<file path="config.mk">
export PLATFORM = ihp-sg13g2
export DESIGN_NAME = alu_sequencer_flat
export DESIGN_NICKNAME = d
export VERILOG_FILES = /design/src/rtl/alu_sequencer_if.sv /design/src/rtl/alu_sequencer.sv /design/src/flat_wrapper.sv
export SDC_FILE = /design/constraint.sdc
export NUM_CORES = 1
export LEC_CHECK = 0
export BUFFER_PORTS_ARGS = -buffer_cell sg13g2_buf_2
export CAP_MARGIN = 10
export CORE_AREA = 18 18 81 84
export DETAILED_ROUTE_END_ITERATION = 6
export DIE_AREA = 0 0 99 102
export GPL_ROUTABILITY_DRIVEN = 0
export PLACE_DENSITY = 0.72
export REMOVE_ABC_BUFFERS = 1
export SLEW_MARGIN = 20
export SYNTH_ARGS = -nofsm -noshare
export SYNTH_HDL_FRONTEND = slang
export SYNTH_SLANG_ARGS = --single-unit
</file>
<file path="constraint.sdc">
create_clock -name phi1 -period 1.2 [get_ports phi1]
set_clock_uncertainty 0.1 [all_clocks]
set_input_delay 0.18 -clock phi1 [delete_from_list [all_inputs] [get_ports phi1]]
set_output_delay 0.18 -clock phi1 [all_outputs]
set_load 0.02 [all_outputs]
</file>
<file path="src/rtl/alu_sequencer_if.sv">
// Request/completion handshake between instruction decode and the ALU sequencer.
// The decoder holds the request fields stable while req_valid is high and not yet accepted.
interface alu_sequencer_if;
  logic       req_valid;
  logic       req_ready;
  logic [2:0] req_kind;
  logic [4:0] req_sel;
  logic       req_dec;
  logic       done;

  modport master (
    output req_valid,
    output req_kind,
    output req_sel,
    output req_dec,
    input  req_ready,
    input  done
  );

  modport slave (
    input  req_valid,
    input  req_kind,
    input  req_sel,
    input  req_dec,
    output req_ready,
    output done
  );
endinterface

</file>
<file path="src/rtl/alu_sequencer.sv">
// Sequences ACT/TMP load, ALU select, A writeback and bus drive, and owns the 8085 flag register.
// Optional macro ALU_SEQ_BACK2BACK_EN lets a new request be accepted in the final cycle of an operation.
module alu_sequencer #(
  parameter logic [7:0] FLAG_RESET = 8'h02,
  parameter bit         CY_INV     = 1'b0
) (
  input  logic             phi1,
  input  logic             rst,
  alu_sequencer_if.slave   req_bus,
  output logic [4:0]       alu_sel,
  output logic             dbus_to_act,
  output logic             a_to_act,
  output logic             write_dbus_to_alu_tmp,
  output logic             alu_to_a,
  output logic             sel_alu_a,
  output logic             alu_a_to_dbus,
  output logic             sel_0_fe,
  output logic             fe_0_to_act,
  input  logic             alu_msb,
  input  logic             alu_zero,
  input  logic             alu_parity,
  input  logic             alu_carry,
  input  logic             alu_aux,
  input  logic [7:0]       flag_in,
  output logic [7:0]       flag_out,
  output logic             flag_oe
);

  localparam logic [1:0] ST_IDLE = 2'd0;
  localparam logic [1:0] ST_LOAD = 2'd1;
  localparam logic [1:0] ST_EXEC = 2'd2;
  localparam logic [1:0] ST_FLAG = 2'd3;

  localparam logic [2:0] K_ALU_A    = 3'd0;
  localparam logic [2:0] K_ALU_CMP  = 3'd1;
  localparam logic [2:0] K_INR_DCR  = 3'd2;
  localparam logic [2:0] K_PUSH_PSW = 3'd3;
  localparam logic [2:0] K_POP_PSW  = 3'd4;

  // Flag byte is {S,Z,0,AC,0,P,1,CY}; bits 5 and 3 read 0 and bit 1 reads 1 whatever is loaded.
  localparam logic [7:0] FLAG_KEEP_MASK = 8'hD7;
  localparam logic [7:0] FLAG_FORCE_ONE = 8'h02;
  localparam logic [7:0] FLAG_RESET_FIX = (FLAG_RESET & FLAG_KEEP_MASK) | FLAG_FORCE_ONE;

  logic [1:0] state;
  logic [1:0] state_nxt;
  logic [1:0] dispatch_state;
  logic [2:0] kind_q;
  logic       dec_q;
  logic [7:0] flags;
  logic [7:0] flags_nxt;
  logic [7:0] alu_flags;
  logic       accept;
  logic       done_w;

`ifdef ALU_SEQ_BACK2BACK_EN
  assign req_bus.req_ready = (state == ST_IDLE) || (state == ST_EXEC) || (state == ST_FLAG);
`else
  assign req_bus.req_ready = (state == ST_IDLE);
`endif

  assign accept         = req_bus.req_valid && req_bus.req_ready;
  assign dispatch_state = (req_bus.req_kind <= K_INR_DCR) ? ST_LOAD : ST_FLAG;

  always_comb begin
    // NOTE: every combinational output gets a default first so no path leaves it unassigned (no latch).
    state_nxt = state;
    case (state)
      ST_IDLE: if (accept) state_nxt = dispatch_state;
      ST_LOAD: state_nxt = ST_EXEC;
      ST_EXEC,
      ST_FLAG: state_nxt = accept ? dispatch_state : ST_IDLE;
      default: state_nxt = ST_IDLE;
    endcase
  end

  // INR/DCR leave CY alone; every other ALU kind takes the carry in the configured polarity.
  assign alu_flags = {alu_msb, alu_zero, 1'b0, alu_aux, 1'b0, alu_parity, 1'b1,
                      (kind_q == K_INR_DCR) ? flags[0] : (alu_carry ^ CY_INV)};

  always_comb begin
    flags_nxt = flags;
    if (state == ST_EXEC)
      flags_nxt = alu_flags;
    else if ((state == ST_FLAG) && (kind_q == K_POP_PSW))
      flags_nxt = (flag_in & FLAG_KEEP_MASK) | FLAG_FORCE_ONE;
  end

  always_ff @(posedge phi1) begin
    // NOTE: sequential state uses non-blocking assignments so every register samples pre-edge values.
    if (rst) begin
      state   <= ST_IDLE;
      flags   <= FLAG_RESET_FIX;
      alu_sel <= 5'd0;
      kind_q  <= 3'd0;
      dec_q   <= 1'b0;
    end else begin
      state <= state_nxt;
      flags <= flags_nxt;
      if (accept) begin
        kind_q  <= req_bus.req_kind;
        dec_q   <= req_bus.req_dec;
        alu_sel <= req_bus.req_sel;
      end
    end
  end

  always_comb begin
    dbus_to_act           = 1'b0;
    a_to_act              = 1'b0;
    write_dbus_to_alu_tmp = 1'b0;
    alu_to_a              = 1'b0;
    sel_alu_a             = 1'b0;
    alu_a_to_dbus         = 1'b0;
    sel_0_fe              = 1'b0;
    fe_0_to_act           = 1'b0;
    flag_oe               = 1'b0;
    done_w                = 1'b0;
    case (state)
      ST_LOAD: begin
        write_dbus_to_alu_tmp = 1'b1;
        if ((kind_q == K_ALU_A) || (kind_q == K_ALU_CMP))
          a_to_act = 1'b1;
        if (kind_q == K_INR_DCR) begin
          sel_0_fe    = 1'b1;
          fe_0_to_act = dec_q;
        end
      end
      ST_EXEC: begin
        done_w = 1'b1;
        if (kind_q == K_ALU_A)
          alu_to_a = 1'b1;
        if (kind_q == K_INR_DCR) begin
          sel_alu_a     = 1'b1;
          alu_a_to_dbus = 1'b1;
        end
      end
      ST_FLAG: begin
        done_w = 1'b1;
        if (kind_q == K_PUSH_PSW)
          flag_oe = 1'b1;
      end
      default: ;
    endcase
  end

  assign req_bus.done = done_w;
  assign flag_out     = flags;

endmodule

</file>
<file path="src/flat_wrapper.sv">
// flat-port wrapper written by rule: the top's interface ports become plain ports
module alu_sequencer_flat 
#(
  parameter logic [7:0] FLAG_RESET = 8'h02,
  parameter bit         CY_INV     = 1'b0
)
  (phi1, rst, alu_sel, dbus_to_act, a_to_act, write_dbus_to_alu_tmp, alu_to_a, sel_alu_a, alu_a_to_dbus, sel_0_fe, fe_0_to_act, alu_msb, alu_zero, alu_parity, alu_carry, alu_aux, flag_in, flag_out, flag_oe, req_bus_req_valid, req_bus_req_kind, req_bus_req_sel, req_bus_req_dec, req_bus_req_ready, req_bus_done);
  alu_sequencer_if req_bus_i ();
  input  logic phi1;
  input  logic rst;
  output logic [4:0] alu_sel;
  output logic dbus_to_act;
  output logic a_to_act;
  output logic write_dbus_to_alu_tmp;
  output logic alu_to_a;
  output logic sel_alu_a;
  output logic alu_a_to_dbus;
  output logic sel_0_fe;
  output logic fe_0_to_act;
  input  logic alu_msb;
  input  logic alu_zero;
  input  logic alu_parity;
  input  logic alu_carry;
  input  logic alu_aux;
  input  logic [7:0] flag_in;
  output logic [7:0] flag_out;
  output logic flag_oe;
  input wire logic [$bits(req_bus_i.req_valid)-1:0] req_bus_req_valid;
  input wire logic [$bits(req_bus_i.req_kind)-1:0] req_bus_req_kind;
  input wire logic [$bits(req_bus_i.req_sel)-1:0] req_bus_req_sel;
  input wire logic [$bits(req_bus_i.req_dec)-1:0] req_bus_req_dec;
  output wire logic [$bits(req_bus_i.req_ready)-1:0] req_bus_req_ready;
  output wire logic [$bits(req_bus_i.done)-1:0] req_bus_done;
  assign req_bus_i.req_valid = req_bus_req_valid;
  assign req_bus_i.req_kind = req_bus_req_kind;
  assign req_bus_i.req_sel = req_bus_req_sel;
  assign req_bus_i.req_dec = req_bus_req_dec;
  assign req_bus_req_ready = req_bus_i.req_ready;
  assign req_bus_done = req_bus_i.done;
  alu_sequencer #(.FLAG_RESET(FLAG_RESET), .CY_INV(CY_INV)) u_core (.phi1(phi1), .rst(rst), .req_bus(req_bus_i), .alu_sel(alu_sel), .dbus_to_act(dbus_to_act), .a_to_act(a_to_act), .write_dbus_to_alu_tmp(write_dbus_to_alu_tmp), .alu_to_a(alu_to_a), .sel_alu_a(sel_alu_a), .alu_a_to_dbus(alu_a_to_dbus), .sel_0_fe(sel_0_fe), .fe_0_to_act(fe_0_to_act), .alu_msb(alu_msb), .alu_zero(alu_zero), .alu_parity(alu_parity), .alu_carry(alu_carry), .alu_aux(alu_aux), .flag_in(flag_in), .flag_out(flag_out), .flag_oe(flag_oe));
endmodule
</file>
==> results_dict.tcl <==
set metrics [dict create \
    status "complete, no violations" \
    via_per_inst 4.882 \
    crit_chain "nand2b_2, nor4_1, buf_2" \
    hold_viol_final 0 \
    finalCriticalPeriod_ns 1.115 \
    synth_warnings 1 \
    regArea_um2 792.9 \
    drv_fanout 0 \
    grt_start_max_net_pins 9 \
    clk_pin_slew_ns 0.05 \
    dieArea_mm2 0.01010 \
    pre_cts_ws_ns 0.1047 \
    synth_area_mm2 0.001600 \
    yosys.area.top_type_share 0.4898 \
    drive_gt1_frac 0.3373 \
    drt_pass1_iterations 4 \
    synthCells 101 \
    cp.required_ns 0.92 \
    grt_first_pass_wirelength_um 5356 \
    syn_area_per_cell_um2 15.84 \
    cp-end-kind "primary output" \
    p_int_mw 0.9310 \
    path_class "register to primary output" \
    area_growth_pct 35.83 \
    power_frac_clock 0.172 \
    regToRegEndpoint "u_core.flag_out[7]$_SDFFE_PP0P_" \
    instances_no_fill 169 \
    io_pins 49 \
    vias 825 \
    cts_hold_buf 0 \
    r2r-start "u_core.kind_q[1]$_SDFFE_PP0P_" \
    finalPower_mw 1.159 \
    netlist_top_cells_area "dfrbpq_1 49%, mux2_1 10%, nand2_1 9.1%" \
    r2r_slack_ns 0.13 \
    power_density_mw_per_mm2 533.3 \
    drtAntennaViolNets 0 \
    whs_path_depth 3 \
    initial_core_util 0.3991 \
    switching_share 0.1967 \
    setup_slack_ns 0.08500 \
    clockBufferDepth 2 \
    p_leak_nw 123.1 \
    tns_ns 0 \
    cts_buffers 5 \
    rows 17 \
    mostFrequentLayoutCells "47 x buf_2, 20 x nand2_1, 17 x tiehi" \
    grt_pass1_vias 832 \
    fin_crit_sh 0.9292 \
    die_w_um 99 \
    clock_latency_ns 0.19 \
    die_h_um 102 \
    path_buf_inv 1 \
    hold_class "primary input to register" \
    maxCapViolCount 0 \
    max_freq_mhz 896.9 \
    critPathTopFamily "simple AND/OR/NAND/NOR gates" \
    startpoint_type "register" \
    crit_arrival_ns 0.84 \
    h-tree-depth 2 \
    yosysUniqueCellTypes 24 \
    report.final.slew_viol_count 0 \
    wl_metal4_um 27 \
    slew_headroom 0.8697 \
    path_max_fanout 8 \
    p_switching_mw 0.2280 \
    yosysTopAreaCell "dfrbpq_1" \
    cts_num_sinks 16 \
    fillers 241 \
    wirelength_um 3568 \
    n_tap_cell 0 \
    diodes 0 \
    track_usage 0.05100 \
    root_buffer "buf_2" \
    power_frac_comb 0.157 \
    place_inst 157 \
    cp_slowest_stage_delay_ns 0.23 \
    worst_path_max_delay_cell "dfrbpq_2" \
    ys_ff_latch 16 \
    multi_input_area_um2 705.8 \
    grt.overflow.total 0 \
    synth_ff_type "dfrbpq_1" \
    wl_per_cell_um 21.11 \
    nNetsFinal 196 \
    ir_worst_vdd_uv 12860 \
    worstRegToRegCells 4 \
    top_layer "Metal4" \
    post-dp-hpwl_um 2897 \
    remaining_drc_errors 0 \
    ys_seq_area_frac 0.4898 \
    wl_metal2_um 1787 \
    min_to "u_core.alu_sel[3]$_SDFFE_PP0P_" \
    drt-initial-drc-count 43 \
    numPortBuffers 41 \
    layout_commonest_cell "buf_2" \
    p_seq_frac 0.671 \
    cts_tree "done" \
    fp.coreArea_mm2 0.004010 \
    metal3_length_um 1753 \
    setup_violations 0 \
    worst_slew_pin_slew_ns 0.3266 \
    antenna_found_initial 0 \
    min_from "req_bus_req_sel[3]" \
]
cell families after synthesis:
family | synth area share
simple gates | 0.2449
flops | 0.4898
compound gates | 0.08841
buf+inv | 0.06576
mux | 0.1020
other cells | 0.009071
metal layers:
metal,GRT usage,vias to the layer above
Metal5,0,-
Metal4,0,0
Metal3,0.08287,9
Metal2,0.1251,359
Metal1,-,457
worst reg2reg max path: stages, from the launching register on:
cell      delay [ns]
dfrbpq_2        0.20
buf_2           0.11
nor3_1          0.05
o21ai_1         0.27
mux2_1          0.23
power groups by stage:
stage | clock network [mW] | logic (mW) | registers [mW]
floorplan | 0 | 0.0862 | 0.796
global placement | 0 | 0.166 | 0.786
detailed placement | 0 | 0.170 | 0.788
CTS | 0.208 | 0.173 | 0.779
global route | 0.236 | 0.201 | 0.780
finish | 0.199 | 0.182 | 0.778
repair_timing:
item,in CTS,in global routing
setup buffers,2,5
endpoints found under the setup margin,2,4
gates cloned,0,0
gates resized for setup,2,5
pin swaps,0,1
registers in the layout, indices dropped and copies added, names as in the netlist:
register and count:
u_core.flag_out 5, u_core.dec_q 1, u_core.kind_q 3, u_core.state 2, u_core.alu_sel 5
stage by stage:
stage                 util  area, um^2  hold slack (ns)
floorplan                -        1649           0.1327
global placement    0.5131        2058           0.1860
detailed placement  0.5131        2058           0.1921
CTS                 0.5290        2121          0.05072
global route        0.5421        2174          0.03869
finish              0.5421        2174          0.05746
cells in the mapped netlist (2+ instances only):
library cell,count
nand2_1,20
dfrbpq_1,16
a21oi_1,11
nor2b_1,10
mux2_1,9
buf_1,6
nor2_1,5
inv_1,3
nor3_1,3
and2_1,2
nand2b_1,2
o21ai_1,2
area by class of cell:
type,count,area share
sequential,16,0.3648
multi-input combinational,71,0.3247
timing repair buffer,53,0.2120
tie,20,0.06678
clock buffer,5,0.02087
inverter,4,0.01085
worst max-delay path by stage:
stage                                           end  depth (start not counted)                          start  slack [ns]
floorplan             u_core.kind_q[1]$_SDFFE_PP0P_                          4   u_core.state[1]$_SDFFE_PP0P_        0.13
global placement    u_core.flag_out[4]$_SDFFE_PP0P_                          3   u_core.state[0]$_SDFFE_PP0P_        0.14
detailed placement  u_core.flag_out[7]$_SDFFE_PP0P_                          3   u_core.state[0]$_SDFFE_PP0P_        0.10
CTS                                     fe_0_to_act                          4  u_core.kind_q[1]$_SDFFE_PP0P_       0.002
global route                            fe_0_to_act                          5  u_core.kind_q[2]$_SDFFE_PP0P_      -0.005
finish                                     alu_to_a                          3   u_core.state[0]$_SDFFE_PP0P_        0.08
Note: power is estimated with default switching activity, not from simulation.
